## src/rtl/diff_in_pkg.sv

```systemverilog
// Shared definitions for the differential-input lock monitor.
package diff_in_pkg;

  localparam int STATE_W = 2;

  // Encoding is visible on the STATE port, so values are fixed.
  typedef enum logic [STATE_W-1:0] {
    ST_IDLE   = 2'b00,
    ST_ACQ    = 2'b01,
    ST_LOCKED = 2'b10,
    ST_FAULT  = 2'b11
  } state_t;

endpackage

```

## src/rtl/diff_in_sync.sv

```systemverilog
// Dual-leg synchroniser: brings the true and complement legs of a
// differential input buffer into the sampling clock domain.
module diff_in_sync #(
  parameter int STAGES = 2
) (
  input  logic i_clk,
  input  logic i_rst,
  input  logic i_di,
  input  logic i_dib,
  output logic o_s_di,
  output logic o_s_dib
);

  logic [STAGES-1:0] r_di_sync;
  logic [STAGES-1:0] r_dib_sync;

  // Shift each leg through its own flop chain; both chains reset to 0.
  // NOTE: sequential state uses non-blocking (<=) so every flop samples the
  // pre-edge value of its neighbour, which is what makes this a shift chain.
  always_ff @(posedge i_clk or posedge i_rst) begin
    if (i_rst) begin
      r_di_sync  <= '0;
      r_dib_sync <= '0;
    end else begin
      r_di_sync  <= {r_di_sync[STAGES-2:0], i_di};
      r_dib_sync <= {r_dib_sync[STAGES-2:0], i_dib};
    end
  end

  assign o_s_di  = r_di_sync[STAGES-1];
  assign o_s_dib = r_dib_sync[STAGES-1];

endmodule

```

## src/rtl/diff_in_lock_monitor.sv

```systemverilog
// Differential input lock monitor: checks that the two legs stay
// complementary, qualifies edge activity and reports lock, loss-of-signal
// and sticky fault. i_rst asserts asynchronously; the reset generator is
// expected to release it synchronously to i_clk.
module diff_in_lock_monitor
  import diff_in_pkg::*;
#(
  parameter int SYNC_STAGES  = 2,
  parameter int LOCK_EDGES   = 16,
  parameter int LOS_CYCLES   = 256,
  parameter int FAULT_CYCLES = 4,
  parameter int CNT_W        = 16
) (
  input  logic               i_clk,
  input  logic               i_rst,
  input  logic               i_en,
  input  logic               i_di,
  input  logic               i_dib,
  input  logic               i_clr,
  output logic               o_data,
  output logic               o_locked,
  output logic               o_los,
  output logic               o_fault,
  output logic [STATE_W-1:0] o_state,
  output logic [CNT_W-1:0]   o_edge_cnt
);

  localparam int INV_W = $clog2(FAULT_CYCLES + 1);
  localparam int LOS_W = $clog2(LOS_CYCLES + 1);
  localparam int ACQ_W = $clog2(LOCK_EDGES + 1);

  localparam logic [INV_W-1:0] INV_MAX = INV_W'(FAULT_CYCLES);
  localparam logic [INV_W-1:0] INV_HIT = INV_W'(FAULT_CYCLES - 1);
  localparam logic [LOS_W-1:0] LOS_MAX = LOS_W'(LOS_CYCLES);
  localparam logic [LOS_W-1:0] LOS_HIT = LOS_W'(LOS_CYCLES - 1);
  localparam logic [ACQ_W-1:0] ACQ_MAX = ACQ_W'(LOCK_EDGES);

  logic             w_s_di;
  logic             w_s_dib;
  logic             w_valid;
  logic             w_edge_det;
  logic             w_fault_hit;
  logic             w_los_hit;
  logic             w_lock_hit;
  logic [INV_W-1:0] w_inv_nxt;
  logic [LOS_W-1:0] w_los_nxt;
  logic [ACQ_W-1:0] w_acq_upd;
  state_t           w_state_nxt;

  state_t           r_state;
  logic             r_data;
  logic             r_edge;
  logic [INV_W-1:0] r_inv_cnt;
  logic [LOS_W-1:0] r_los_tmr;
  logic [ACQ_W-1:0] r_acq_cnt;
  logic [CNT_W-1:0] r_edge_cnt;

  diff_in_sync #(
    .STAGES (SYNC_STAGES)
  ) u_sync (
    .i_clk   (i_clk),
    .i_rst   (i_rst),
    .i_di    (i_di),
    .i_dib   (i_dib),
    .o_s_di  (w_s_di),
    .o_s_dib (w_s_dib)
  );

  // A pair is valid only while the legs disagree; an edge is a valid value
  // that differs from the last valid value, so invalid gaps never fake edges.
  assign w_valid    = w_s_di ^ w_s_dib;
  assign w_edge_det = i_en & w_valid & (w_s_di != r_data);

  // Saturating next values and the "counter is about to reach its limit"
  // conditions, so transitions land on the same edge the counter hits.
  // NOTE: every signal driven here gets a default first; a path that leaves
  // one unassigned would infer a latch.
  always_comb begin
    w_inv_nxt = '0;
    w_los_nxt = '0;
    w_acq_upd = r_acq_cnt;
    if (!w_valid) begin
      w_inv_nxt = (r_inv_cnt == INV_MAX) ? INV_MAX : r_inv_cnt + INV_W'(1);
    end
    if (!r_edge) begin
      w_los_nxt = (r_los_tmr == LOS_MAX) ? LOS_MAX : r_los_tmr + LOS_W'(1);
    end
    w_fault_hit = !w_valid && (r_inv_cnt >= INV_HIT);
    w_los_hit   = !r_edge && (r_los_tmr >= LOS_HIT);
    if (!w_valid || w_los_hit) begin
      w_acq_upd = '0;
    end else if (r_edge && (r_acq_cnt != ACQ_MAX)) begin
      w_acq_upd = r_acq_cnt + ACQ_W'(1);
    end
    w_lock_hit = r_edge && (w_acq_upd == ACQ_MAX);
  end

  // Next-state logic; priority: disable, fault, loss-of-signal, lock.
  always_comb begin
    w_state_nxt = r_state;
    if (!i_en) begin
      w_state_nxt = ST_IDLE;
    end else begin
      unique case (r_state)
        ST_IDLE:   w_state_nxt = ST_ACQ;
        ST_FAULT:  if (i_clr) w_state_nxt = ST_ACQ;
        ST_ACQ: begin
          if (w_fault_hit)     w_state_nxt = ST_FAULT;
          else if (w_lock_hit) w_state_nxt = ST_LOCKED;
        end
        ST_LOCKED: begin
          if (w_fault_hit)     w_state_nxt = ST_FAULT;
          else if (w_los_hit)  w_state_nxt = ST_ACQ;
        end
        default:   w_state_nxt = ST_IDLE;
      endcase
    end
  end

  // State register.
  always_ff @(posedge i_clk or posedge i_rst) begin
    if (i_rst) r_state <= ST_IDLE;
    else       r_state <= w_state_nxt;
  end

  // Data hold and registered edge strobe; DATA freezes while disabled.
  always_ff @(posedge i_clk or posedge i_rst) begin
    if (i_rst) begin
      r_data <= 1'b0;
      r_edge <= 1'b0;
    end else begin
      r_edge <= w_edge_det;
      if (i_en && w_valid) r_data <= w_s_di;
    end
  end

  // Supervision counters; all cleared while disabled.
  always_ff @(posedge i_clk or posedge i_rst) begin
    if (i_rst) begin
      r_inv_cnt  <= '0;
      r_los_tmr  <= '0;
      r_acq_cnt  <= '0;
      r_edge_cnt <= '0;
    end else if (!i_en) begin
      r_inv_cnt  <= '0;
      r_los_tmr  <= '0;
      r_acq_cnt  <= '0;
      r_edge_cnt <= '0;
    end else begin
      r_inv_cnt <= w_inv_nxt;
      r_los_tmr <= w_los_nxt;
      r_acq_cnt <= (r_state == ST_ACQ && w_state_nxt == ST_ACQ) ? w_acq_upd : '0;
      if (w_state_nxt != ST_LOCKED) begin
        r_edge_cnt <= '0;
      end else if (r_state == ST_LOCKED && r_edge && (r_edge_cnt != '1)) begin
        r_edge_cnt <= r_edge_cnt + CNT_W'(1);
      end
    end
  end

  assign o_data     = r_data;
  assign o_locked   = (r_state == ST_LOCKED);
  assign o_fault    = (r_state == ST_FAULT);
  assign o_los      = (r_los_tmr == LOS_MAX) &&
                      (r_state == ST_ACQ || r_state == ST_LOCKED);
  assign o_state    = r_state;
  assign o_edge_cnt = r_edge_cnt;

endmodule

```

## config.mk

```make
export PLATFORM = asap7
export DESIGN_NAME = diff_in_lock_monitor
export DESIGN_NICKNAME = d
export VERILOG_FILES = /design/src/rtl/diff_in_pkg.sv /design/src/rtl/diff_in_sync.sv /design/src/rtl/diff_in_lock_monitor.sv
export SDC_FILE = /design/constraint.sdc
export NUM_CORES = 1
export LEC_CHECK = 0
export BUFFER_PORTS_ARGS = -buffer_cell BUFx4_ASAP7_75t_R
export CAP_MARGIN = 20
export CORE_UTILIZATION = 60
export CORNER = BC
export CTS_CLUSTER_SIZE = 10
export DETAILED_ROUTE_END_ITERATION = 8
export PLACE_DENSITY = 0.83
export SYNTH_ARGS = -nofsm -noshare
export SYNTH_HDL_FRONTEND = slang
export SYNTH_HIERARCHICAL = 1
export SYNTH_MINIMUM_KEEP_SIZE = 0
export SYNTH_SLANG_ARGS = --single-unit
```

## constraint.sdc

```tcl
# times in ps, capacitances in fF
create_clock -name i_clk -period 630 [get_ports i_clk]
set_input_delay 0 -clock i_clk [delete_from_list [all_inputs] [get_ports i_clk]]
set_output_delay 0 -clock i_clk [all_outputs]
set_load 3 [all_outputs]
```

==> results of run 1 <==
==> cells in the mapped netlist <==
cell type / instances / area (µm²)
AND2x2: 4 / 0.350
AND2x4: 5 / 0.729
AND3x1: 13 / 1.14
AND3x2: 5 / 0.510
AND4x1: 7 / 0.714
AND5x1: 1 / 0.117
AO21x1: 5 / 0.437
AO22x1: 1 / 0.131
AO22x2: 1 / 0.146
AOI21x1: 2 / 0.233
BUFx2: 6 / 0.437
BUFx3: 2 / 0.175
BUFx6f: 1 / 0.146
DFFASRHQNx1: 41 / 15.5
INVx1: 29 / 1.27
INVx3: 5 / 0.365
NAND2x1: 9 / 0.787
NOR2x1: 7 / 0.612
NOR3x1: 2 / 0.321
OA211x2: 9 / 1.05
OA21x2: 10 / 1.02
OAI21x1: 14 / 1.63
OR2x2: 6 / 0.525
OR3x1: 12 / 1.05
OR4x1: 9 / 0.919
OR5x1: 3 / 0.350
TIEHIx1: 2 / 0.0875
XNOR2x2: 7 / 1.12
XOR2x2: 5 / 0.802
==> layout make-up <==
cell class,instances,area [µm²]
repair buffers,44,4.16
flip-flops and latches,41,15.5
tie cells,41,1.79
clock buffers,6,0.598
clock inverters,1,0.0729
multi-input cells,137,14.7
inverters,34,1.63
well taps,54,1.57
fillers,277,13.5
==> sequential cells by signal, summed over array words and instances, names as in the netlist <==
register / flops
o_data: 1
r_edge: 1
u_sync/r_dib_sync: 2
r_los_tmr: 9
r_acq_cnt: 5
u_sync/r_di_sync: 2
r_inv_cnt: 3
o_edge_cnt: 16
o_state: 2
==> worst max-delay path, cell delays in order, from the launching register on <==
cell and delay, ps:
DFFASRHQNx1 60, OR4x1 49, OA21x2 24, OA21x2 25, AO22x2 40, OA211x2 39
==> worst max-delay path by stage <==
stage / slack (ps) / cells past startpoint / end / from
floorplan: 424 / 7 / o_edge_cnt[15]$_DFFE_PP0P_ / r_los_tmr[0]$_DFF_PP0_
finish: 386 / 5 / o_edge_cnt[7]$_DFFE_PP0P_ / r_los_tmr[0]$_DFF_PP0_
CTS: 387 / 5 / o_edge_cnt[7]$_DFFE_PP0P_ / r_los_tmr[0]$_DFF_PP0_
global route: 380 / 5 / o_edge_cnt[7]$_DFFE_PP0P_ / r_los_tmr[0]$_DFF_PP0_
detailed placement: 392 / 5 / o_edge_cnt[6]$_DFFE_PP0P_ / r_los_tmr[0]$_DFF_PP0_
global placement: 395 / 5 / o_edge_cnt[1]$_DFFE_PP0P_ / r_los_tmr[0]$_DFF_PP0_
==> cells by family (layout without fill, tap and decap cells) <==
group,count (synthesis),after routing,synth area share [%]
compound gates,42,42,14.2
flops,41,41,47.5
xor+xnor,12,12,5.88
simple gates,83,83,24.8
other cells,2,41,0.267
buf+inv,43,85,7.31
==> layer usage <==
metal | global-route usage (%) | vias to the layer above
M5 | 3.02 | 0
M6 | 0 | 0
M7 | 0 | -
M4 | 3.07 | 34
M1 | - | 872
M3 | 16.9 | 127
M2 | 16.1 | 1294
==> per-stage QoR <==
stage          utilization [%]  setup WS [ps]
3_5_place_dp              71.0            392
4_1_cts                   74.4            387
2_1_floorplan                -            424
6_report                  74.8            386
5_1_grt                   74.8            380
3_3_place_gp              71.0            395
==> power by group through the flow <==
stage,combinational [W],clock (W),sequential (W)
2_1_floorplan,0.0000147,0,0.0000642
3_3_place_gp,0.0000170,0,0.0000647
3_5_place_dp,0.0000170,0,0.0000649
4_1_cts,0.0000193,0.0000539,0.0000629
5_1_grt,0.0000211,0.0000562,0.0000631
6_report,0.0000201,0.0000536,0.0000629
==> qor.yml, run 1 <==
worst_pin_slew_ps: 120
routed_wl_um: 538
syn_inst: 223
yosys_warnings: 33
place_inst: 334
cts_tree: "done"
htreeDepth: 2
hold_ws_ps: 5.90
rr_endpoint: "o_edge_cnt[7]$_DFFE_PP0P_"
power.internal_w: 0.0000916
fin_crit_sh_pct: 38.8
fp-row-count: 27
ys_seq_area_share_pct: 47.5
syn_area_per_cell_um2: 0.147
min_period_ps: 244
wl_m4_um: 48
hold_path_end: "o_state[1]$_DFF_PP0_"
path_class: "flop to flop"
reg2reg_slack_ps: 386
drtAntennaViolNets: 0
die_w_um: 9.38
ys_types: 29
grt_use_total_pct: 8.01
grt_pass1_wl_um: 905
grt_max_degree: 38
power_frac_clock_pct: 39.2
grt_pass1_vias: 2167
io_buffers: 27
power.total_w: 0.000137
cts_buffers: 5
seqPwrFrac_pct: 46.1
p_sw_share_pct: 32.9
min_path_type: "input pin to flop"
remaining_drc_errors: 0
post_drt_wl_per_cell_um: 1.50
rsz0062_at_grt: "false"
num_vias: 2327
stdcell_count: 358
clockRootBuffer: "BUFx2"
grt_overflow: 0
ir_drop_mv: 1.01
status: "complete, no violations"
post-cts-setup-buffer-count: 0
initial_core_util_pct: 61.1
min_from: "i_clr"
endpoint_kind: "flop"
fin_tns_setup_ps: 0
cp.arrival_ps: 281
p_leak_nw: 19.5
hold_viol: 0
clock_latency_ps: 40
dieArea_um2: 88.1
synth_area_um2: 32.7
dr.pass1.iters: 3
hpwl_um: 373
top_layer: "M5"
max_cap_viol_count: 0
via_per_inst: 6.50
dr_wl_m3_um: 284
power.share.combinational_pct: 14.7
cts_resized: 0
fin_area_um2: 40.1
core_area_um2: 53.5
powerDensity_nw_per_um2: 3410
clock.fmax_mhz: 4100
placed_area_um2: 38.0
setup_viol: 0
syn_to_final_growth_pct: 22.5
clk_pin_slew_worst_paths_ps: 27
layout.nets: 310
diodes: 0
clock_skew_ps: 3.88
io_pins: 28
holdPathStages: 5
p_sw_w: 0.0000449
r2r_start: "r_los_tmr[0]$_DFF_PP0_"
dieHeight_um: 9.38
relSlewSlack_pct: 62.3
cts-hold-fix-buffers: 16
drt_iter0_markers: 31
worstPathRequired_ps: 667
report.final.slew_viol_count: 0
wl_m2_um: 183
gp_congestion: 0.557
r2r_cells: 5
cp-start-kind: "flop"
synth-seq-cells: 41
layout-drive-gt1-share_pct: 35.5
path_max_fanout: 16
cts.sinks: 41
final_cell_mix: "41 x DFFASRHQNx1, 41 x TIEHIx1, 29 x INVx1"
clockBufferDepth: 2
No activity file was read; power rests on OpenSTA's default activity.
==> run 2, diff against run 1 <==
--- a/config.mk
+++ b/config.mk
@@ -7,11 +7,11 @@
 export LEC_CHECK = 0
 export BUFFER_PORTS_ARGS = -buffer_cell BUFx4_ASAP7_75t_R
 export CAP_MARGIN = 20
-export CORE_UTILIZATION = 60
+export CORE_UTILIZATION = 53
 export CORNER = BC
 export CTS_CLUSTER_SIZE = 10
 export DETAILED_ROUTE_END_ITERATION = 8
-export PLACE_DENSITY = 0.83
+export PLACE_DENSITY = 0.78
 export SYNTH_ARGS = -nofsm -noshare
 export SYNTH_HDL_FRONTEND = slang
 export SYNTH_HIERARCHICAL = 1
==> constraint.sdc (replaced) <==
# times in ps, capacitances in fF
create_clock -name i_clk -period 215 [get_ports i_clk]
set_input_delay 0 -clock i_clk [delete_from_list [all_inputs] [get_ports i_clk]]
set_output_delay 0 -clock i_clk [all_outputs]
set_load 3 [all_outputs]
==> run 2 against run 1 <==
Power grew to 2.9 times the previous value. Sequential share of layout area shrank 2.1 points. Die area grew 10%. Final cell count grew 8.4%. Critical path depth grew 2. Design area grew 5.7%. Sequential power grew to 2.9 times the previous value. Global-route usage shrank 0.42 points. Core utilization shrank 3.3 points. Critical path type unchanged. Highest routed layer unchanged.
==> qor.yml, run 2 (synthesis gave the netlist of run 1 again) <==
crit_end: "o_edge_cnt[13]$_DFFE_PP0P_"
rr_endpoint: "o_edge_cnt[13]$_DFFE_PP0P_"
fin_tns_setup_ps: 0  # unchanged
hpwl_um: 415  # +11%
hold_viol: 0  # unchanged
dr_wl_m3_um: 279  # -1.8%
syn_to_final_growth_pct: 29.5
final_cell_mix: "41 x DFFASRHQNx1, 41 x TIEHIx1, 29 x INVx1, 29 x BUFx3, 27 x BUFx4"
initial_core_util_pct: 55.3  # -5.8 points
fin_crit_sh_pct: 98.6  # +60 points
drtAntennaViolNets: 0  # unchanged
ir_drop_mv: 3.21  # +220%
grt_pass1_vias: 2237  # +3.2%
dieHeight_um: 9.86  # +5.0%
r2r_cells: 7  # +2
setup_viol: 0  # unchanged
max_cap_viol_count: 0  # unchanged
cts_resized: 0  # unchanged
p_leak_nw: 23.0  # +18%
dieArea_um2: 97.1  # +10%
core_area_um2: 59.2  # +11%
layout.nets: 338  # +9.0%
grt_use_total_pct: 7.59  # -0.42 points
path_class: "flop to flop"
io_pins: 28  # unchanged
drt_iter0_markers: 60  # +94%
path_max_fanout: 13  # -3
remaining_drc_errors: 0  # unchanged
powerDensity_nw_per_um2: 9270  # +170%
diodes: 0  # unchanged
fp-row-count: 28  # +3.7%
min_period_ps: 212  # -32.2 ps
top_layer: "M5"
clockBufferDepth: 2  # unchanged
layout-drive-gt1-share_pct: 41.0  # +5.4 points
rsz0062_at_grt: "false"
num_vias: 2349  # +0.95%
cp-start-kind: "flop"
cts.sinks: 41  # unchanged
clock_latency_ps: 39  # -2 ps
min_path_type: "input pin to flop"
htreeDepth: 2  # unchanged
post_drt_wl_per_cell_um: 1.43  # -4.8%
clock_skew_ps: 3.35  # -0.527 ps
reg2reg_slack_ps: 3  # -383 ps
routed_wl_um: 555  # +3.2%
placed_area_um2: 40.6  # +6.8%
dr.pass1.iters: 3  # unchanged
grt_overflow: 0  # unchanged
status: "complete, no violations"
relSlewSlack_pct: 74.1  # +12 points
clk_pin_slew_worst_paths_ps: 25  # -2 ps
report.final.slew_viol_count: 0  # unchanged
post-cts-setup-buffer-count: 0  # unchanged
wl_m2_um: 207  # +13%
clock.fmax_mhz: 4720  # +15%
gp_congestion: 0.564  # +1.4%
worstPathRequired_ps: 242  # -426 ps
io_buffers: 27  # unchanged
crit_path_start: "u_sync/r_dib_sync[1]$_DFF_PP0_"
worst_pin_slew_ps: 82.8  # -37.7 ps
die_w_um: 9.86  # +5.0%
via_per_inst: 6.05  # -6.9%
grt_max_degree: 38  # unchanged
cts-hold-fix-buffers: 16  # unchanged
largest_reg_flops: 16  # unchanged
endpoint_kind: "flop"
cts_buffers: 5  # unchanged
cts_tree: "done"
r2r_start: "u_sync/r_dib_sync[1]$_DFF_PP0_"
wl_m4_um: 53  # +10%
clockRootBuffer: "BUFx2"
fin_area_um2: 42.4  # +5.7%
cp.arrival_ps: 238  # -43 ps
grt_pass1_wl_um: 973  # +7.5%
## run 2: metrics by stage
step	utilization [%]	instances	hold slack [ps]	total power (W)	setup slack [ps]
after CTS	71.6	388	5.99	0.000395	4.88
after global placement	68.6	365	5.48	0.000246	11.0
after detailed placement	68.6	365	5.66	0.000247	8.50
after global routing	71.6	388	5.76	0.000407	0.575
final	71.6	388	7.23	0.000393	3.10
after floorplan	-	262	-13.9	0.000231	8.68
## run 2: worst max-delay path, stage by stage, from the launching register on
cell         delay, ps
DFFASRHQNx1         48
INVx3                8
XOR2x2              27
OA211x2             21
OA211x2             20
AO22x2              29
BUFx3               22
AND3x2              21
## run 2: cell type report
class | count | area (µm²)
tie cells | 41 | 1.79
well taps | 56 | 1.63
inverters | 34 | 1.63
clock buffers | 7 | 0.612
multi-input cells | 137 | 14.7
flip-flops and latches | 41 | 15.5
fillers | 312 | 16.8
repair buffers | 72 | 6.46
## run 2: how the worst min path moves through the flow
stage / from / cells after the start / end
floorplan: i_rst / 1 / u_sync/r_di_sync[0]$_DFF_PP0_
global placement: i_rst / 2 / u_sync/r_dib_sync[0]$_DFF_PP0_
CTS: i_clr / 5 / o_state[1]$_DFF_PP0_
finish: i_clr / 5 / o_state[1]$_DFF_PP0_
detailed placement: i_rst / 2 / u_sync/r_dib_sync[0]$_DFF_PP0_
global route: i_clr / 5 / o_state[1]$_DFF_PP0_
## run 2: power breakdown
| part | switching (W) | internal, W |
|---|---|---|
| Combinational | 0.0000357 | 0.0000311 |
| Clock | 0.0000868 | 0.0000583 |
| Sequential | 0.00000543 | 0.000176 |
| Total | 0.000128 | 0.000265 |
## run 2: routing by layer
layer / global-route usage (%) / vias to the layer above
M1: - / 928
M2: 17.0 / 1277
M3: 15.5 / 123
M4: 2.46 / 21
M5: 1.99 / 0
M6: 0 / 0
M7: 0 / -
==> run 3, diff against run 2 <==
--- a/config.mk
+++ b/config.mk
@@ -5,9 +5,10 @@
 export SDC_FILE = /design/constraint.sdc
 export NUM_CORES = 1
 export LEC_CHECK = 0
+export ABC_AREA = 1
 export BUFFER_PORTS_ARGS = -buffer_cell BUFx4_ASAP7_75t_R
 export CAP_MARGIN = 20
-export CORE_UTILIZATION = 53
+export CORE_UTILIZATION = 54
 export CORNER = BC
 export CTS_CLUSTER_SIZE = 10
 export DETAILED_ROUTE_END_ITERATION = 8
==> run 3 against run 2 <==
The run now ends with setup timing unresolved. Critical path depth up 4. Clock power up 39%. Flip-flop and latch count unchanged. Largest power group is now the clock network. Highest routed layer unchanged.
==> qor.yml, run 3 <==
status: "finished, violations left"
violations: "setup timing"
fin_crit_sh_pct: 103  # +4.2 points
max_cap_viol_count: 0  # unchanged
clk_pin_slew_worst_paths_ps: 29  # +3 ps
cp.arrival_ps: 248  # +9 ps
synth_flop_cell: "DFFASRHQNx1"
synth_comb_area_leader: "simple AND/OR/NAND/NOR gates"
post_drt_wl_per_cell_um: 1.49  # +4.3%
synthArstFlopShare_pct: 100  # unchanged
syn_inst: 266  # +19%
worst_pin_slew_ps: 89.2  # +6.45 ps
io_buffers: 27  # unchanged
relSlewSlack_pct: 72.1  # -2.0 points
synthXorXnorAreaFrac_pct: 6.36  # +0.48 points
min_period_ps: 221  # +9.03 ps
yosys.area_share.adder_pct: 0  # unchanged
io_pins: 28  # unchanged
die_w_um: 10.4  # +5.2%
holdPathStages: 4  # -1
grt_overflow: 0  # unchanged
path_depth: 11  # +4
synth-seq-cells: 41  # unchanged
gp_congestion: 0.519  # -8.1%
drt_iter0_markers: 41  # -32%
synth_commonest_cells: "41 x DFFASRHQNx1, 37 x NAND2x1, 35 x INVx1, 35 x NOR2x1, 14 x XOR2x2"
cp_slowest_stage_delay_ps: 53  # +5 ps
cts_tree: "done"
synth_area_um2: 37.8  # +16%
placed_area_um2: 46.9  # +16%
final_cell_mix: "43 x BUFx3, 41 x DFFASRHQNx1, 41 x TIEHIx1"
grt_use_total_pct: 8.10  # +0.51 points
min_from: "i_en"
remaining_drc_errors: 0  # unchanged
report.final.slew_viol_count: 0  # unchanged
routed_wl_um: 697  # +26%
crit_chain: "NOR2x2 -> NAND2x2 -> NOR3x2 -> NAND3x2 -> NOR2x2 -> NAND2x1 -> NOR2x1 -> AOI21x1 -> BUFx6f -> NAND2x2 -> AOI21x1"
worstPathRequired_ps: 242  # about the same
clockBufferDepth: 2  # unchanged
layout.nets: 412  # +22%
clock.fmax_mhz: 4530  # -4.1%
dr.pass1.iters: 3  # unchanged
synth_top_area_share_pct: 41.1  # -6.4 points
layout-drive-gt1-share_pct: 41.5  # +0.56 points
clock_latency_ps: 40  # about the same
yosys_warnings: 33  # unchanged
fin_tns_setup_ps: -65.1  # -65.1 ps
syn_area_per_cell_um2: 0.142  # -3.1%
critical-path-top-delay-family: "simple AND/OR/NAND/NOR gates"
synth_area_leaders: "DFFASRHQNx1 41%, NAND2x1 8.6%, NOR2x1 8.1%"
dieHeight_um: 10.4  # +5.2%
setup_viol: 20  # +20
clockRootBuffer: "BUFx2"
r2r_start: "o_edge_cnt[1]$_DFFE_PP0P_"
crit_path_start: "o_edge_cnt[1]$_DFFE_PP0P_"
yosysTopAreaCell: "DFFASRHQNx1"
layout_commonest_cell: "BUFx3"
cts_buffers: 5  # unchanged
r2r_cells: 11  # +4
hold_viol: 0  # unchanged
rsz0062_at_grt: "true"
hpwl_um: 477  # +15%
ir_drop_mv: 3.46  # +7.6%
grt_pass1_wl_um: 1140  # +17%
htreeDepth: 2  # unchanged
min_path_type: "input pin to flop"
path_class: "flop to flop"
initial_core_util_pct: 56.1  # +0.88 points
cts.sinks: 41  # unchanged
yosys.cell_count.top_type: "DFFASRHQNx1"
grt_pass1_vias: 2586  # +16%
p_leak_nw: 30.1  # +31%
fin_area_um2: 51.6  # +22%
pre_cts_ws_ps: -2.60  # -11.1 ps
endpoint_kind: "flop"
critPathBufInv: 1  # -1
final_util_pct: 76.6  # +5.0 points
synth-compound-area-share_pct: 9.83  # -4.4 points
largest_reg_flops: 16  # unchanged
syn_to_final_growth_pct: 36.5
fp-row-count: 30  # +7.1%
grt_max_degree: 38  # unchanged
path_max_fanout: 5  # -8
diodes: 0  # unchanged
cp-start-kind: "flop"
ys_types: 28  # -3.4%
dieArea_um2: 107  # +11%
critPathSlowestCell: "DFFASRHQNx1"
via_per_inst: 5.76  # -4.8%
worst_slack_ps: -5.93  # -9.03 ps
drtAntennaViolNets: 0  # unchanged
yosys.area_share.simple_pct: 35.1  # +10 points
ys_seq_area_share_pct: 41.1  # -6.4 points
clock_skew_ps: 3.53  # +0.176 ps
num_vias: 2692  # +15%
core_area_um2: 67.4  # +14%
powerDensity_nw_per_um2: 8970  # -3.3%
## run 3: what timing repair did
| item | 4_1_cts | 5_1_grt |
|---|---|---|
| pin swaps | 8 | 5 |
| endpoints found under the setup margin | 16 | 22 |
| endpoints found under the hold margin | 59 | 0 |
| cloned | 1 | 0 |
| resized for setup | 5 | 9 |
| hold buffers | 20 | 0 |
| setup buffers | 9 | 5 |
## run 3: cells by family (layout without fill, tap and decap cells)
logic type	Yosys count	in the layout
other	2	41
buffers and inverters	52	154
flip-flops	41	41
AO/OA/AOI/OAI	35	35
XOR/XNOR	15	15
AND/OR/NAND/NOR	121	121
## run 3: worst min-delay path, cell delays in order
cell	delay, ps
BUFx4	18
BUFx2	16
OAI21x1	13
INVx1	7
## run 3: layer usage
metal | up-vias | GRT usage, % | wire length (µm)
M1 | 1056 | - | -
M2 | 1480 | 16.9 | 234
M3 | 134 | 18.2 | 390
M4 | 22 | 2.23 | 58
M5 | 0 | 1.82 | 14
M6 | 0 | 0 | 0
M7 | - | 0 | 0
## run 3: power by group
part           switching, W  internal, W
clock             0.0000962     0.000105
sequential       0.00000621     0.000178
combinational     0.0000437    0.0000342
## run 3: through the flow
step,std cells,hold WS (ps),total power [W]
3_3_place_gp,424,5.38,0.000256
5_1_grt,467,0.954,0.000476
2_1_floorplan,305,-13.9,0.000238
4_1_cts,462,0.368,0.000463
6_report,467,1.49,0.000463
3_5_place_dp,424,5.50,0.000257
## run 3: path summary, 6_finish.rpt
| check | endpoint | slack [ps] |
|---|---|---|
| max in group asynchronous | r_los_tmr[3]$_DFF_PP0_ | 177 |
| hold / removal | o_state[0]$_DFF_PP0_ | 1 |
| setup reg to reg | o_edge_cnt[10]$_DFFE_PP0P_ | -6 |
| min in group asynchronous | u_sync/r_di_sync[0]$_DFF_PP0_ | 9 |
| hold reg to reg | u_sync/r_dib_sync[1]$_DFF_PP0_ | 34 |
| setup / recovery | o_edge_cnt[10]$_DFFE_PP0P_ | -6 |
## run 3: area by class of cell
type | instances | area [µm²]
multi-input cells | 171 | 20.2
fillers | 337 | 15.7
flip-flops and latches | 41 | 15.5
repair buffers | 97 | 8.97
inverters | 49 | 2.43
tie cells | 41 | 1.79
well taps | 60 | 1.75
clock buffers | 8 | 0.948
